==> src/rtl/autosym_eval_pipe.sv <==
// rtl/autosym_eval_pipe.sv - two-stage GF(2) projection + truth-table evaluator with drain-gated config
module autosym_eval_pipe #(
  parameter int N_IN  = 5,
  parameter int K_RED = 4,
  parameter int N_OUT = 1,
  parameter logic [N_OUT-1:0] OUT_INV = '0,
  localparam int TW    = 1 << K_RED,
  localparam int CFG_W = (N_IN > TW) ? N_IN : TW,
  localparam int AMAX  = (K_RED > N_OUT) ? K_RED : N_OUT,
  localparam int AW    = (AMAX <= 1) ? 1 : $clog2(AMAX)
) (
  input  logic             clk,
  input  logic             rst,
  input  logic             in_valid,
  output logic             in_ready,
  input  logic [N_IN-1:0]  in_x,
  output logic             out_valid,
  input  logic             out_ready,
  output logic [N_OUT-1:0] out_y,
  input  logic             cfg_req,
  output logic             cfg_ack,
  input  logic             cfg_we,
  input  logic             cfg_sel,
  input  logic [AW-1:0]    cfg_addr,
  input  logic [CFG_W-1:0] cfg_wdata
);

  typedef enum logic [1:0] {ST_RUN, ST_DRAIN, ST_CFG} state_t;

  state_t             state;
  state_t             state_nxt;
  logic               s1_v;
  logic               s2_v;
  logic [K_RED-1:0]   z;
  logic [K_RED-1:0]   z_nxt;
  logic [N_OUT-1:0]   y_nxt;
  logic [N_IN-1:0]    m   [K_RED];
  logic [TW-1:0]      tbl [N_OUT];
  logic               s1_adv;
  logic               s2_adv;
  logic               accept;
  logic               cfg_wr;

  // Elastic handshake: each stage moves when the stage after it can take its content.
  always_comb begin
    s2_adv   = !s2_v || out_ready;
    s1_adv   = !s1_v || s2_adv;
    in_ready = (state == ST_RUN) && s1_adv;
    accept   = in_valid && in_ready;
    cfg_ack  = (state == ST_CFG) && cfg_req;
    cfg_wr   = cfg_ack && cfg_we;
  end

  // Projection z = M*x over GF(2) and per-channel table lookup.
  always_comb begin
    z_nxt = '0;
    y_nxt = '0;
    for (int r = 0; r < K_RED; r++) begin
      z_nxt[r] = ^(m[r] & in_x);
    end
    for (int o = 0; o < N_OUT; o++) begin
      y_nxt[o] = tbl[o][z] ^ OUT_INV[o];
    end
  end

  // Config FSM state register.
  always_ff @(posedge clk or posedge rst) begin
    if (rst) begin
      state <= ST_RUN;
    end else begin
      state <= state_nxt;
    end
  end

  // Config FSM next state: drain the pipeline before opening the window.
  always_comb begin
    state_nxt = state;
    case (state)
      ST_RUN:   if (cfg_req) state_nxt = ST_DRAIN;
      ST_DRAIN: begin
        if (!cfg_req)          state_nxt = ST_RUN;
        else if (!s1_v && !s2_v) state_nxt = ST_CFG;
      end
      ST_CFG:   if (!cfg_req) state_nxt = ST_RUN;
      default:  state_nxt = ST_RUN;
    endcase
  end

  // Stage 1: capture the projected vector of an accepted sample.
  always_ff @(posedge clk or posedge rst) begin
    if (rst) begin
      s1_v <= 1'b0;
      z    <= '0;
    end else begin
      if (s1_adv) s1_v <= accept;
      if (accept) z    <= z_nxt;
    end
  end

  // Stage 2: table result; held while the sink stalls.
  always_ff @(posedge clk or posedge rst) begin
    if (rst) begin
      s2_v  <= 1'b0;
      out_y <= '0;
    end else if (s2_adv) begin
      s2_v <= s1_v;
      if (s1_v) out_y <= y_nxt;
    end
  end

  assign out_valid = s2_v;

  // Matrix rows and truth tables; unmatched addresses fall through untouched.
  always_ff @(posedge clk or posedge rst) begin
    if (rst) begin
      for (int r = 0; r < K_RED; r++) m[r] <= N_IN'(1 << r);
      for (int o = 0; o < N_OUT; o++) tbl[o] <= '0;
    end else if (cfg_wr) begin
      for (int r = 0; r < K_RED; r++) begin
        if (!cfg_sel && cfg_addr == AW'(r)) m[r] <= cfg_wdata[N_IN-1:0];
      end
      for (int o = 0; o < N_OUT; o++) begin
        if (cfg_sel && cfg_addr == AW'(o)) tbl[o] <= cfg_wdata[TW-1:0];
      end
    end
  end

endmodule

==> config.mk <==
export PLATFORM = asap7
export DESIGN_NAME = autosym_eval_pipe
export DESIGN_NICKNAME = d
export VERILOG_FILES = /design/src/rtl/autosym_eval_pipe.sv
export SDC_FILE = /design/constraint.sdc
export NUM_CORES = 1
export LEC_CHECK = 0
export BUFFER_PORTS_ARGS = -buffer_cell BUFx2_ASAP7_75t_R
export CAP_MARGIN = 10
export CELL_PAD_IN_SITES_DETAIL_PLACEMENT = 0
export CELL_PAD_IN_SITES_GLOBAL_PLACEMENT = 1
export CORE_UTILIZATION = 48
export CORNER = BC
export CTS_BUF_LIST = BUFx8_ASAP7_75t_R
export DETAILED_ROUTE_END_ITERATION = 12
export GPL_TIMING_DRIVEN = 1
export PLACE_DENSITY_LB_ADDON = 0.1
export SETUP_SLACK_MARGIN = 10.0
export SLEW_MARGIN = 15
export SYNTH_ARGS = -nofsm -noshare
export SYNTH_HDL_FRONTEND = slang
export SYNTH_SLANG_ARGS = --single-unit
==> constraint.sdc <==
# times in ps, capacitances in fF
create_clock -name clk -period 227 [get_ports clk]
set_input_delay 45.4 -clock clk [delete_from_list [all_inputs] [get_ports clk]]
set_output_delay 45.4 -clock clk [all_outputs]
set_load 0.5 [all_outputs]
==> asap7_excerpts/config.mk <==
# From asap7/config.mk (excerpt)
# The design's config.mk overrides what is set with ?=.
export DONT_USE_CELLS          = *x1p*_ASAP7* *xp*_ASAP7*
export DONT_USE_CELLS          += SDF* ICG*
export PLACE_DENSITY ?= 0.60
export MIN_ROUTING_LAYER       ?= M2
export MIN_CLK_ROUTING_LAYER   ?= M4
export MAX_ROUTING_LAYER       ?= M7
==> asap7_excerpts/tech.lef <==
# From asap7/lef/asap7_tech_1x_201209.lef (excerpt)
LAYER M2
  TYPE ROUTING ;
  DIRECTION HORIZONTAL ;
  WIDTH 0.018 ;
  PITCH 0.045 0.036 ;
END M2
LAYER M3
  TYPE ROUTING ;
  DIRECTION VERTICAL ;
  PITCH 0.036 ;
  WIDTH 0.018 ;
END M3
LAYER M4
  TYPE ROUTING ;
  DIRECTION HORIZONTAL ;
  PITCH 0.048 ;
  WIDTH 0.024 ;
END M4
LAYER M5
  TYPE ROUTING ;
  DIRECTION VERTICAL ;
  PITCH 0.048 ;
  WIDTH 0.024 ;
END M5
LAYER M6
  TYPE ROUTING ;
  DIRECTION HORIZONTAL ;
  PITCH 0.064 ;
  WIDTH 0.032 ;
END M6
LAYER M7
  TYPE ROUTING ;
  DIRECTION VERTICAL ;
  PITCH 0.064 ;
  WIDTH 0.032 ;
  TYPE ROUTING ;
  DIRECTION VERTICAL ;
END M7
# From asap7/lef/asap7sc7p5t_28_R_1x_220121a.lef (excerpt)
SITE asap7sc7p5t
  CLASS CORE ;
  SIZE 0.054 BY 0.270 ;
END asap7sc7p5t
==> asap7_excerpts/setRC.tcl <==
# From asap7/setRC.tcl (excerpt)
# Resistance in kohm and capacitance in fF, per um of wire. Final timing uses extracted values instead.
set_layer_rc -layer M2 -resistance 4.62311E-02 -capacitance 1.84542E-01
set_layer_rc -layer M3 -resistance 3.63251E-02 -capacitance 1.53955E-01
set_layer_rc -layer M4 -resistance 2.03083E-02 -capacitance 1.89434E-01
set_layer_rc -layer M5 -resistance 1.93005E-02 -capacitance 1.71593E-01
set_layer_rc -layer M6 -resistance 1.18619E-02 -capacitance 1.76146E-01
set_layer_rc -layer M7 -resistance 1.25311E-02 -capacitance 1.47030E-01
set_wire_rc -signal -resistance 3.23151E-02 -capacitance 1.73323E-01
set_wire_rc -clock -resistance 5.13971E-02 -capacitance 1.44549E-01
==> asap7_excerpts/cells.lib <==
/* An excerpt, not the whole library; the values are those that the flow read. It holds, for a
   selection of cell families, the type with the most total area after synthesis of the first run.
   Some cells of the worst setup path after synthesis of the first run are included. Some of that
   path's arcs have their delay table, in full. Units and nominal conditions, the same in each file,
   are given once. Other cells, attributes and tables are omitted. */
/* asap7/lib/NLDM/asap7sc7p5t_INVBUF_RVT_FF_nldm_220122.lib.gz */
library (asap7sc7p5t_INVBUF_RVT_FF_nldm_211120) {
  delay_model : table_lookup;
  capacitive_load_unit (1,ff);
  leakage_power_unit : "1pW";
  time_unit : "1ps";
  voltage_unit : "1V";
  input_threshold_pct_fall : 50;
  input_threshold_pct_rise : 50;
  nom_temperature : 0;
  nom_voltage : 0.77;
  output_threshold_pct_fall : 50;
  output_threshold_pct_rise : 50;
  slew_lower_threshold_pct_fall : 10;
  slew_lower_threshold_pct_rise : 10;
  slew_upper_threshold_pct_fall : 90;
  slew_upper_threshold_pct_rise : 90;
  operating_conditions (PVT_0P77V_0C) {
    process : 1;
    temperature : 0;
    voltage : 0.77;
  }
  lu_table_template (delay_template_7x7_x1) {
    variable_1 : input_net_transition;
    variable_2 : total_output_net_capacitance;
  }
  cell (BUFx6f_ASAP7_75t_R) {
    area : 0.1458;
    pin (Y) {
      direction : output;
      function : "A";
      timing () {
        related_pin : "A";
        timing_sense : positive_unate;
        timing_type : combinational;
        cell_fall (delay_template_7x7_x1) {
          index_1 ("5, 10, 20, 40, 80, 160, 320");
          index_2 ("2.88, 5.76, 11.52, 23.04, 46.08, 92.16, 184.32");
          values ( \
            "11.6621, 13.293, 16.0337, 20.8956, 30.1405, 48.369, 84.7359", \
            "13.3651, 14.9841, 17.745, 22.5971, 31.841, 50.0699, 86.4332", \
            "16.4406, 18.0847, 20.795, 25.6444, 34.9128, 53.1437, 89.5148", \
            "20.8547, 22.59, 25.426, 30.38, 39.6808, 57.9089, 94.2168", \
            "27.0463, 28.9333, 31.9833, 37.1106, 46.4456, 64.7215, 101.006", \
            "35.7222, 37.8226, 41.1084, 46.4533, 55.8543, 74.0139, 110.301", \
            "48.2373, 50.5824, 54.2681, 60.1279, 69.7688, 87.9994, 124.265" \
          );
        }
      }
    }
    pin (A) {
      direction : input;
      capacitance : 1.33316;
    }
  }
  cell (INVx2_ASAP7_75t_R) {
    area : 0.05832;
    pin (Y) {
      direction : output;
      function : "!A";
      timing () {
        related_pin : "A";
        timing_sense : negative_unate;
        timing_type : combinational;
        cell_fall (delay_template_7x7_x1) {
          index_1 ("5, 10, 20, 40, 80, 160, 320");
          index_2 ("1.44, 2.88, 5.76, 11.52, 23.04, 46.08, 92.16");
          values ( \
            "4.47426, 6.20442, 9.5891, 16.3103, 29.6125, 56.3383, 109.688", \
            "5.5889, 7.70026, 11.1566, 17.8942, 31.1912, 57.9566, 111.218", \
            "7.02784, 9.84565, 14.151, 21.0103, 34.3626, 60.9401, 114.352", \
            "8.81972, 12.6278, 18.3764, 26.9845, 40.8532, 67.3162, 120.692", \
            "10.8972, 15.9492, 23.5895, 35.3561, 52.8341, 80.2448, 133.61", \
            "13.0908, 19.7824, 30.0078, 45.5245, 69.041, 104.484, 160.105", \
            "14.6247, 23.7224, 37.5652, 58.4144, 90.0868, 136.842, 207.862" \
          );
        }
      }
    }
    pin (A) {
      direction : input;
      capacitance : 1.32045;
    }
  }
}
/* asap7/lib/NLDM/asap7sc7p5t_OA_RVT_FF_nldm_211120.lib.gz */
library (asap7sc7p5t_OA_RVT_FF_nldm_211120) {
  cell (OA21x2_ASAP7_75t_R) {
    area : 0.10206;
    leakage_power () {
      value : 118.393;
    }
    pin (Y) {
      direction : output;
      function : "(A1 * B) + (A2 * B)";
    }
    pin (A1) {
      direction : input;
      capacitance : 0.618357;
    }
    pin (A2) {
      direction : input;
      capacitance : 0.64849;
    }
    pin (B) {
      direction : input;
      capacitance : 0.636321;
    }
  }
}
/* asap7/lib/NLDM/asap7sc7p5t_SIMPLE_RVT_FF_nldm_211120.lib.gz */
library (asap7sc7p5t_SIMPLE_RVT_FF_nldm_250407) {
  lu_table_template (delay_template_7x7) {
    variable_1 : input_net_transition;
    variable_2 : total_output_net_capacitance;
  }
  cell (NAND2x1_ASAP7_75t_R) {
    area : 0.08748;
    cell_leakage_power : 73.0228;
    leakage_power () {
      value : 73.0228;
    }
    pin (Y) {
      direction : output;
      function : "(!A) + (!B)";
    }
    pin (A) {
      direction : input;
      capacitance : 1.07898;
    }
    pin (B) {
      direction : input;
      capacitance : 1.08055;
    }
  }
  cell (OR4x1_ASAP7_75t_R) {
    area : 0.10206;
    pin (Y) {
      direction : output;
      function : "(A) + (B) + (C) + (D)";
      timing () {
        related_pin : "A";
        timing_sense : positive_unate;
        timing_type : combinational;
        cell_fall (delay_template_7x7) {
          index_1 ("5, 10, 20, 40, 80, 160, 320");
          index_2 ("0.72, 1.44, 2.88, 5.76, 11.52, 23.04, 46.08");
          values ( \
            "21.6998, 24.5747, 29.284, 37.2037, 51.3206, 78.2612, 131.569", \
            "22.7491, 25.6279, 30.3266, 38.2458, 52.3677, 79.3021, 132.608", \
            "25.4538, 28.3186, 33.0125, 40.9382, 55.0602, 81.9959, 135.314", \
            "30.3312, 33.297, 38.0753, 46.0905, 60.2347, 87.1943, 140.498", \
            "37.6556, 40.5978, 45.3613, 53.4889, 67.9403, 95.1434, 148.431", \
            "48.9856, 52.0806, 56.9736, 65.1252, 79.5009, 106.748, 160.398", \
            "67.2928, 70.6477, 75.931, 84.2752, 98.6505, 125.812, 179.486" \
          );
        }
      }
    }
    pin (A) {
      direction : input;
      capacitance : 0.65693;
    }
    pin (B) {
      direction : input;
      capacitance : 0.613645;
    }
    pin (C) {
      direction : input;
      capacitance : 0.612334;
    }
    pin (D) {
      direction : input;
      capacitance : 0.630443;
    }
  }
}
/* asap7/lib/NLDM/asap7sc7p5t_SEQ_RVT_FF_nldm_220123.lib */
library (asap7sc7p5t_SEQ_RVT_FF_nldm_220123) {
  cell (DFFASRHQNx1_ASAP7_75t_R) {
    area : 0.37908;
    leakage_power () {
      value : 190.671;
    }
    pin (QN) {
      direction : output;
      function : "IQN";
    }
    pin (CLK) {
      direction : input;
      capacitance : 0.503152;
    }
    pin (D) {
      direction : input;
      capacitance : 0.623429;
    }
    pin (RESETN) {
      direction : input;
      capacitance : 0.802909;
    }
    pin (SETN) {
      direction : input;
      capacitance : 1.16446;
    }
    ff (IQN,IQNN) {
      clear : "!SETN";
      clocked_on : "CLK";
      next_state : "!D";
      preset : "!RESETN";
    }
  }
}
**Yosys cells after proc, flatten, opt, wreduce, memory -nomap -nowiden**

Cells that the tools add are included.

- Flip-flop bits (word level): 45
- Bits of input ports: 30
- Output and inout port bits: 4
- Logic and storage cells: 58

- Magnitude comparators: 1
- Equality and inequality tests: 8
- Muxes and demuxes: 7
- Bitwise operators: 4
- Reduce and logical (&&, ||, !) cells: 28

Operators by type and width:

| operator | count |
|---|---|
| AND 5 bit | 4 |
| XOR reduction 5 bit | 4 |
| AND reduction 2 bit | 6 |
| logical AND 1 bit | 10 |
| 2-to-1 mux 2 bit | 4 |
| == test 2 bit, second input constant | 3 |
| one-hot mux 2 bit (3 select lines) | 1 |
| < comparator 4 x 5 -> 1 bit, second input constant | 1 |
| binary-select mux 1 bit (select 4 bit) | 1 |
| == test 2 x 1 -> 1 bit, second input constant | 2 |
| logical NOT 2 bit | 2 |
| != test 2 bit, second input constant | 2 |
| logical NOT 1 bit | 3 |
| != test 3 bit, second input constant | 1 |
| AND reduction 3 bit | 1 |
| logical OR 1 bit | 2 |
| 2-to-1 mux 1 bit | 1 |

**Depth between registers and ports, before layout**

Gate-level depths: netlist of the first run.

- Word-level depth: 5
- Depth in mapped cells: 7
- Mapped depth without buffers: 5

**Worst setup path after synthesis of the first run**

OpenSTA, ideal clock, no wires.

- Path type: reg-to-reg
- From: register state[0]
- To: register tbl[12] (netlist name)
- Arrival time: 165.7 ps
- Path slack: 46.6 ps
- Cell stages (with the launch flop): 7
- Path buffers: 1
- Clock period less this slack: 180.4 ps
- Path through: DFFASRHQNx1 INVx2 OR4x1 OR4x2 BUFx6f NAND2x1 OA21x2

- Cells in the longest elaborated chain, start to end: 4

Ends and longest elaborated chain:

| what | line | source |
|---|---|---|
| start: declaration | 30 | `state_t state;` |
| start signal: assignment | 71 | `state <= state_nxt;` |
| == test 2 bit | 50 | `cfg_ack = (state == ST_CFG) && cfg_req;` |
| logical AND 1 bit | 50 |  |
| logical AND 1 bit | 51 | `cfg_wr = cfg_ack && cfg_we;` |
| AND reduction 2 bit (no line) | n/a |  |
| end signal: indexed assignment | 123 | `if (cfg_sel && cfg_addr == AW'(o)) tbl[o] <= cfg_wdata[TW-1:0];` |
| end: declaration | 38 | `logic [TW-1:0] tbl [N_OUT];` |

No other way between the ends.
A chain may end at the register's enable or synchronous reset.

**Final worst setup path of the first run**

- From: register s1_v
- To: output in_ready

- Cells in the longest elaborated chain, start to end: 3

Ends and longest elaborated chain:

| what | line | source |
|---|---|---|
| start: declaration | 32 | `logic s1_v;` |
| start signal: assignment | 95 | `if (s1_adv) s1_v <= accept;` |
| logical NOT 1 bit | 47 | `s1_adv = !s1_v \|\| s2_adv;` |
| logical OR 1 bit | 47 |  |
| logical AND 1 bit | 48 | `in_ready = (state == ST_RUN) && s1_adv;` |
| end: declaration | 15 | `output logic in_ready,` |

No other way between the ends.

**The excerpt's cells in the synthesized netlist of the first run**

Instances and area:

| library cell | count | area (um^2) |
|---|---|---|
| DFFASRHQNx1 | 45 | 17.059 |
| NAND2x1 | 47 | 4.112 |
| OA21x2 | 39 | 3.980 |
| BUFx6f | 4 | 0.583 |
| OR4x1 | 2 | 0.204 |
| INVx2 | 2 | 0.117 |
| other types (18) | 126 | 10.804 |
| all cells | 265 | 36.858 |

**Cell delays on the worst setup path before layout of the first run**

OpenSTA, ideal clock, no wires.

- Path type: reg-to-reg
- Clock arrival at the launching flip-flop: 0.0 ps

Arc by arc:

| library cell | timing arc | transitions | input slew (ps) | fanout | load (fF) | arc delay (ps) |
|---|---|---|---|---|---|---|
| DFFASRHQNx1 | CLK to QN | rise to rise | 0.0 | 5 | 3.78 | 47.8 |
| INVx2 | A to Y | rise to fall | 32.6 | 3 | 1.88 | 9.2 |
| OR4x1 | A to Y | fall to fall | 11.4 | 1 | 0.63 | 22.8 |
| OR4x2 | D to Y | fall to fall | 9.8 | 5 | 5.51 | 40.4 |
| BUFx6f | A to Y | fall to fall | 22.7 | 10 | 10.81 | 21.1 |
| NAND2x1 | B to Y | fall to rise | 13.0 | 1 | 0.64 | 8.2 |
| OA21x2 | B to Y | rise to rise | 12.9 | 1 | 0.62 | 16.2 |

- Arrival time: 165.7 ps
- Required time: 212.4 ps
- Path slack: 46.6 ps

==> results_dict.tcl, run 1 <==
set metrics [dict create \
    via_per_inst 6.01 \
    core_um2 75.1 \
    rows 32 \
    hold_path.class "in -> reg" \
    grt-ovfl-total 0 \
    m3_length_um 326 \
    hp-start "out_ready" \
    fin_cells 413 \
    routedLengthm2_um 253 \
    grt_use_m4 0.0215 \
    dp_worst_setup_slack_ps 23.7 \
    synth_seq_cells 45 \
    p_leak_nw 24.8 \
    relSlewSlack 0.745 \
    r2r_start "state[0]$_DFFE_PP0P_" \
    ctsLongestPathBuffers 2 \
    fin_util 0.585 \
    drt_iter0_markers 21 \
    hold_violations 0 \
    placed_area_um2 42.6 \
    path_buf_inv 1 \
    fin_ws_ps 17.1 \
    powerDensity_nw_per_um2 21600 \
    wl_um 644 \
    tightest_slew_ps 81.7 \
    gp_congestion 0.524 \
    ys.flop_type "DFFASRHQNx1" \
    yosys-top-cells-count "47 x NAND2x1, 45 x DFFASRHQNx1, 42 x INVx1" \
    fin_crit_ps 210 \
    crit_path_cell_trace "OR3x1 > AND3x1 > BUFx2" \
    io_pins 34 \
    drt_pre_antenna_iters 2 \
    area_growth_pct 19.2 \
    multi_input_area_um2 16.7 \
    synthMostInstantiatedCell "NAND2x1" \
    arrival_ps 165 \
    status "finished, final reports clean" \
    crit_required_ps 182 \
    yosysWarnings 1 \
    rsz0062_at_grt "no" \
    grt.total_usage 0.0723 \
    synth_cell_type_count 24 \
    nFillCells 466 \
    place_inst 403 \
    period_share 0.925 \
    num_vias 2483 \
    synth_top_cell_by_area "DFFASRHQNx1" \
    n_antenna_cell 0 \
    maxClockFrequency_ghz 4.76 \
    die_width_um 10.8 \
    layout.nets 379 \
    portBuffers 33 \
    netlist_instances 265 \
    clock_sinks 45 \
    cp_max_fo 5 \
    ff_latch_area_um2 17.1 \
    finalSetupViolations 0 \
    grt_pass1_wl_um 1060 \
    die_area_um2 116 \
    syn_area_um2 36.9 \
    ir_worst_vdd_mv 8.71 \
    regToRegSetupSlack_ps 30 \
    crit_path_end_kind "output pin" \
    worstSetupStartpoint "s1_v$_DFFE_PP0P_" \
    cts_root_buf "BUFx8" \
    hpwlAfterDp_um 500 \
    cts_tree "built" \
    worst_path_dominant_cell_family "simple AND/OR/NAND/NOR gates" \
    worst_setup_hold_path_clk_slew_ps 12 \
    drive_gt1_frac 0.372 \
    cap_violations 0 \
    antenna_left 0 \
    finalInstanceArea_um2 43.9 \
    grt_use_m3 0.155 \
    worstSetupStartpointType "flop" \
    insertion_delay_ps 37 \
    yosysTopAreaCellShare 0.463 \
    grt_max_degree 19 \
    tns_ps 0 \
    grt_pass1_vias 2455 \
    crit_type "reg -> out" \
    yosys-top-cells-area "DFFASRHQNx1 46%, NAND2x1 11%, OA21x2 11%" \
    busiest_layer "M3" \
    cts_max_level 2 \
    syn_area_per_cell_um2 0.139 \
    drc_errors 0 \
    initial_core_util 0.491 \
    ys_seq_area_frac 0.463 \
    async_flop_share 1.00 \
    max_stage_delay_ps 51 \
    cpMaxStageDelayCell "DFFASRHQNx1" \
    gr-usage-m2 0.154 \
    die_h_um 10.8 \
    routedWlPerCell_um 1.56 \
    final_max_slew_viol_count 0 \
    m4_length_um 38 \
    finClkSkew_ps 2.14 \
    cts_made_buffers 5 \
]
-- placed cells by master (no fill, tap or decap), drive strengths merged --
cell,Yosys,layout
OR3,11,11
OA21,39,39
OA211,16,16
TIEHI,1,45
OR4,3,3
BUF,10,49
AND3,8,8
OA31,4,4
AND2,14,14
DFFASRHQN,45,45
NOR2,1,1
XNOR2,4,4
AO21,6,6
AOI21,4,4
INV,44,45
OR5,1,1
AND4,1,1
OAI21,5,5
NAND2,48,48
-- layout make-up --
cell class	instances	area share
clock buffers	6	0.0239
clock inverters	1	0.000996
inverters	44	0.0445
multi-input cells	165	0.380
flip-flops and latches	45	0.388
well taps	64	0.0425
tie cells	45	0.0448
repair buffers	43	0.0747
-- per-layer routing --
layer	up-vias	part of all wire
M7	-	0
M6	0	0
M5	0	0.040
M4	25	0.059
M3	83	0.51
M2	1390	0.39
M1	985	-
-- worst paths after layout --
| kind | depth (start not counted) | end |
|---|---|---|
| max | 3 | in_ready |
| min | 2 | out_valid$_DFFE_PP0P_ |
| max reg2reg | 5 | m[3]$_DFFE_PP1P_ |
| min reg2reg | 1 | out_valid$_DFFE_PP0P_ |
| max in group asynchronous | 3 | tbl[2]$_DFFE_PP0P_ |
| min in group asynchronous | 2 | m[18]$_DFFE_PP0P_ |
-- power breakdown --
part / internal, mW / switching [mW] / leakage, nW
registers: 0.346 / 0.0441 / 5.73
clock network: 0.121 / 0.0972 / 0.930
logic: 0.193 / 0.147 / 18.1
-- state kept, by name (all words and copies together) (netlist names) --
name       flops
tbl           16
out_valid      1
out_y          1
z              4
m             20
s1_v           1
state          2
-- through the flow --
step | hold slack, ps | power, mW
global placement | 45.3 | 0.727
floorplan | 41.1 | 0.688
finish | 16.9 | 0.949
detailed placement | 45.4 | 0.728
CTS | 16.7 | 0.942
global route | 16.9 | 0.978
-- what timing repair did --
action                                  CTS  global route
endpoints found under the hold margin     0             0
setup buffers                             0             3
resized for setup                         0             0
hold buffers                              0             0
endpoints found under the setup margin    0             1
-- logic make-up after synthesis --
logic type / Yosys count / share of synthesized area
flops: 45 / 0.463
simple gates: 87 / 0.211
xor+xnor: 4 / 0.0174
compound gates: 74 / 0.225
buf+inv: 54 / 0.0827
other cells: 1 / 0.00119
Note: power is estimated with default switching activity, not from simulation.
==> run 2, diff against run 1 <==
--- a/config.mk
+++ b/config.mk
@@ -5,7 +5,7 @@
 export SDC_FILE = /design/constraint.sdc
 export NUM_CORES = 1
 export LEC_CHECK = 0
-export BUFFER_PORTS_ARGS = -buffer_cell BUFx2_ASAP7_75t_R
+export BUFFER_PORTS_ARGS = -buffer_cell BUFx3_ASAP7_75t_R
 export CAP_MARGIN = 10
 export CELL_PAD_IN_SITES_DETAIL_PLACEMENT = 0
 export CELL_PAD_IN_SITES_GLOBAL_PLACEMENT = 1
==> results_dict.tcl, run 2 (synthesis gave the netlist of run 1 again) <==
set metrics [dict create \
    status "finished, final reports clean" \
    mostFrequentLayoutCells "47 x NAND2x1, 45 x DFFASRHQNx1, 45 x TIEHIx1" \
    regMostFlops "m" \
    cp_max_fo 5 \
    p_leak_nw 25.7 \
    routedWlPerCell_um 1.53 \
    area_growth_pct 21.0 \
    grt_pass1_wl_um 1030 \
    grt_max_degree 19 \
    clock_sinks 45 \
    insertion_delay_ps 37 \
    multi_input_area_um2 16.7 \
    tns_ps 0 \
    drive_gt1_frac 0.379 \
    ctsLongestPathBuffers 2 \
    tightest_slew_ps 82.0 \
    fin_cells 415 \
    portBuffers 33 \
    crit_path_end_kind "output pin" \
    cts_made_buffers 5 \
    ff_latch_area_um2 17.1 \
    n_antenna_cell 0 \
    crit_type "reg -> out" \
    routedLengthm2_um 254 \
    hold_buffers 0 \
    layout.nets 380 \
    drt_pre_antenna_iters 4 \
    place_inst 403 \
    hold_path.class "in -> reg" \
    arrival_ps 163 \
    drt_iter0_markers 58 \
    largest_reg_flops 20 \
    final_max_slew_viol_count 0 \
    die_width_um 10.8 \
    antenna_left 0 \
    hold_violations 0 \
    reg_top3 "m (20), tbl (16), z (4)" \
    fin_crit_ps 208 \
    rsz0062_at_grt "no" \
    drc_errors 0 \
    grt_pass1_vias 2385 \
    powerDensity_nw_per_um2 21800 \
    cts_max_level 2 \
    die_h_um 10.8 \
    crit_required_ps 182 \
    worst_setup_hold_path_clk_slew_ps 13 \
    m4_length_um 41 \
    ir_worst_vdd_mv 5.52 \
    cap_violations 0 \
    cts_tree "built" \
    finalSetupViolations 0 \
    gp_congestion 0.527 \
    layout_commonest_cell "NAND2x1" \
    finClkSkew_ps 2.33 \
    io_pins 34 \
    grt-ovfl-total 0 \
    m3_length_um 315 \
    wl_um 634 \
    num_vias 2468 \
    hpwlAfterDp_um 498 \
    nFillCells 450 \
    maxClockFrequency_ghz 4.80 \
    die_area_um2 116 \
    core_um2 75.1 \
    grt.total_usage 0.0709 \
    worstSetupStartpointType "flop" \
    cts_root_buf "BUFx8" \
    relSlewSlack 0.744 \
    initial_core_util 0.491 \
    via_per_inst 5.95 \
    period_share 0.917 \
    rows 32 \
]
-- run 2: layout make-up --
class | instances | area share
Tap cell | 64 | 0.0418
Multi-Input combinational cell | 165 | 0.375
Clock inverter | 2 | 0.00359
Clock buffer | 6 | 0.0235
Tie cell | 45 | 0.0441
Sequential cell | 45 | 0.382
Inverter | 44 | 0.0438
Timing Repair Buffer | 44 | 0.0863
-- run 2: path summary, 6_finish.rpt --
path	start	slack, ps	endpoint	cells after the start
min	out_ready	14	out_valid$_DFFE_PP0P_	2
min reg2reg	m[6]$_DFFE_PP0P_	48	m[6]$_DFFE_PP0P_	2
max	out_valid$_DFFE_PP0P_	19	in_ready	3
max reg2reg	state[0]$_DFFE_PP0P_	27	m[3]$_DFFE_PP1P_	5
max in group asynchronous	rst	147	m[19]$_DFFE_PP0P_	3
min in group asynchronous	rst	23	m[18]$_DFFE_PP0P_	2
-- run 2: worst max-delay path, stage by stage (launching register included) --
cell	delay, ps
DFFASRHQNx1	50
OR3x1	28
AND3x1	27
BUFx3	19
-- run 2: what timing repair did --
action	4_1_cts	5_1_grt
setup endpoints to repair	0	1
gates resized for setup	0	0
setup buffers	0	4
-- run 2: per-layer routing --
layer / part of all wire / vias to the layer above / GRT usage
M7: 0 / - / 0
M6: 0 / 0 / 0
M5: 0.036 / 0 / 0.0250
M4: 0.065 / 29 / 0.0226
M3: 0.50 / 91 / 0.147
M2: 0.40 / 1360 / 0.153
M1: - / 988 / -
-- run 2: through the flow --
| step | worst slack, ps | hold slack, ps | area [um^2] | utilization | total power, mW |
|---|---|---|---|---|---|
| after CTS | 11.2 | 13.6 | 44.3 | 0.589 | 0.962 |
| after detailed placement | 26.3 | 45.8 | 43.1 | 0.573 | 0.735 |
| final | 18.8 | 14.4 | 44.6 | 0.594 | 0.971 |
| after global routing | 13.2 | 13.0 | 44.6 | 0.594 | 1.00 |
| after global placement | 28.0 | 45.3 | 43.1 | 0.573 | 0.734 |
| after floorplan | 46.6 | 41.1 | 38.8 | - | 0.688 |
-- run 2: report_power, final --
| group | internal, mW | switching (mW) |
|---|---|---|
| logic | 0.202 | 0.148 |
| registers | 0.346 | 0.0442 |
| clock network | 0.125 | 0.106 |
==> run 3, diff against run 2 <==
--- a/config.mk
+++ b/config.mk
@@ -5,11 +5,12 @@
 export SDC_FILE = /design/constraint.sdc
 export NUM_CORES = 1
 export LEC_CHECK = 0
+export ABC_AREA = 1
 export BUFFER_PORTS_ARGS = -buffer_cell BUFx3_ASAP7_75t_R
 export CAP_MARGIN = 10
 export CELL_PAD_IN_SITES_DETAIL_PLACEMENT = 0
 export CELL_PAD_IN_SITES_GLOBAL_PLACEMENT = 1
-export CORE_UTILIZATION = 48
+export CORE_UTILIZATION = 49
 export CORNER = BC
 export CTS_BUF_LIST = BUFx8_ASAP7_75t_R
 export DETAILED_ROUTE_END_ITERATION = 12
==> results_dict.tcl, run 3 <==
set metrics [dict create \
    status "finished, final reports clean" \
    synth_seq_cells 45 \
    routedLengthm2_um 281 \
    cts_resized 0 \
    period_share 0.917 \
    fin_util 0.598 \
    m3_length_um 304 \
    grt_pass1_wl_um 1080 \
    die_h_um 11.1 \
    synth_cell_type_count 25 \
    insertion_delay_ps 37 \
    gp_congestion 0.556 \
    drc_errors 0 \
    via_per_inst 5.81 \
    finalSetupViolations 0 \
    fin_cells 442 \
    arrival_ps 163 \
    syn_area_um2 40.3 \
    wl_um 653 \
    grt_pass1_vias 2373 \
    yosysTopAreaCellShare 0.423 \
    crit_path_end_kind "output pin" \
    drive_gt1_frac 0.247 \
    antenna_left 0 \
    p_total_mw 0.937 \
    rows 33 \
    powerDensity_nw_per_um2 19500 \
    num_vias 2566 \
    area_growth_pct 19.2 \
    syn_area_per_cell_um2 0.138 \
    ctsLongestPathBuffers 2 \
    n_antenna_cell 0 \
    crit_end "in_ready" \
    ys_seq_area_frac 0.423 \
    mostFrequentLayoutCells "66 x NAND2x1, 45 x DFFASRHQNx1, 45 x TIEHIx1" \
    worstSetupStartpoint "s1_v$_DFFE_PP0P_" \
    portBuffers 33 \
    finClkSkew_ps 2.41 \
    p_leak_nw 25.7 \
    r2r_start "state[1]$_DFFE_PP0P_" \
    dp_worst_setup_slack_ps 43.0 \
    worstSetupStartpointType "flop" \
    hold_violations 0 \
    yosys-top-cells-count "66 x NAND2x1, 45 x DFFASRHQNx1, 42 x INVx1" \
    async_flop_share 1.00 \
    cts_tree "built" \
    layout_commonest_cell "NAND2x1" \
    fin_ws_ps 18.8 \
    layout.nets 405 \
    io_pins 34 \
    m4_length_um 46 \
    cts_max_level 2 \
    cts_root_buf "BUFx8" \
    rsz0062_at_grt "no" \
    reg_top3 "m (20), tbl (16), z (4)" \
    tns_ps 0 \
    die_width_um 11.1 \
    initial_core_util 0.502 \
    yosys-top-cells-area "DFFASRHQNx1 42%, NAND2x1 14%, AOI21x1 7.5%" \
    grt-ovfl-total 0 \
    synth_top_cell_by_area "DFFASRHQNx1" \
    final_max_slew_viol_count 0 \
    drt_pre_antenna_iters 2 \
    hold_buffers 0 \
    cp_max_fo 3 \
    crit_required_ps 182 \
    worst_setup_hold_path_clk_slew_ps 14 \
    ys.flop_type "DFFASRHQNx1" \
    cts_setup_buffers 0 \
    regToRegSetupSlack_ps 41 \
    routedWlPerCell_um 1.48 \
    place_inst 434 \
    netlist_instances 292 \
    die_area_um2 123 \
    yosysWarnings 1 \
    maxClockFrequency_ghz 4.80 \
    ir_worst_vdd_mv 5.15 \
    hpwlAfterDp_um 515 \
    tightest_slew_ps 117 \
    clock_sinks 45 \
    crit_type "reg -> out" \
    core_um2 80.4 \
    crit_path_cell_trace "INVx1 > AND3x1 > OR3x2 > INVx3 > BUFx3" \
    regMostFlops "m" \
    r2r_cells 5 \
    cpMaxStageDelayCell "DFFASRHQNx1" \
    r2r_end "tbl[9]$_DFFE_PP0P_" \
    max_stage_delay_ps 47 \
    fin_crit_ps 208 \
    grt.total_usage 0.0687 \
    cts_made_buffers 5 \
    grt_max_degree 33 \
    cap_violations 0 \
    hold_path.class "in -> reg" \
    largest_reg_flops 20 \
    relSlewSlack 0.634 \
    drt_iter0_markers 34 \
    synthMostInstantiatedCell "NAND2x1" \
]
[run 3: area by class of cell]
type	count	area [um^2]
Clock buffer	5	0.875
Clock inverter	3	0.219
Fill cell	478	32.3
Inverter	46	2.08
Multi-Input combinational cell	195	20.7
Sequential cell	45	17.1
Tap cell	66	1.92
Tie cell	45	1.97
Timing Repair Buffer	37	3.24
[run 3: worst min path at each step]
stage / start / end / slack [ps] / cells after the start
floorplan: m[0]$_DFFE_PP0P_ / m[0]$_DFFE_PP0P_ / 40 / 1
global placement: m[4]$_DFFE_PP0P_ / m[4]$_DFFE_PP0P_ / 41 / 1
detailed placement: m[10]$_DFFE_PP0P_ / m[10]$_DFFE_PP0P_ / 41 / 1
CTS: cfg_wdata[12] / tbl[12]$_DFFE_PP0P_ / 20 / 2
global route: cfg_wdata[6] / tbl[6]$_DFFE_PP0P_ / 19 / 2
finish: cfg_wdata[10] / tbl[10]$_DFFE_PP0P_ / 20 / 2
[run 3: worst max-delay path, delay by kind of cell (launching register included)]
| kind | cells | cell delay, ps |
|---|---|---|
| buf+inv | 3 | 33 |
| flops | 1 | 47 |
| simple gates | 2 | 44 |
[run 3: per-stage QoR]
stage               instance area, um^2  hold WS (ps)
CTS                                48.1          20.4
finish                             48.1          19.8
floorplan                          42.3          39.5
detailed placement                 47.0          40.9
global route                       48.1          18.6
global placement                   47.0          40.5
[run 3: cells by family after synthesis]
kind of cell	count (synthesis)	share of synthesized area
other cells	1	0.00108
xor+xnor	16	0.0636
flops	45	0.423
compound gates	70	0.196
simple gates	109	0.254
buf+inv	51	0.0629
[run 3: per-layer routing]
| layer | GRT usage | share of wire |
|---|---|---|
| M2 | 0.170 | 0.43 |
| M5 | 0.0191 | 0.032 |
| M4 | 0.0227 | 0.070 |
| M7 | 0 | 0 |
| M6 | 0 | 0 |
| M3 | 0.127 | 0.47 |
[run 3: power breakdown]
group | switching [mW] | total, mW | internal (mW)
registers | 0.0338 | 0.347 | 0.313
logic | 0.221 | 0.376 | 0.155
clock network | 0.107 | 0.214 | 0.107
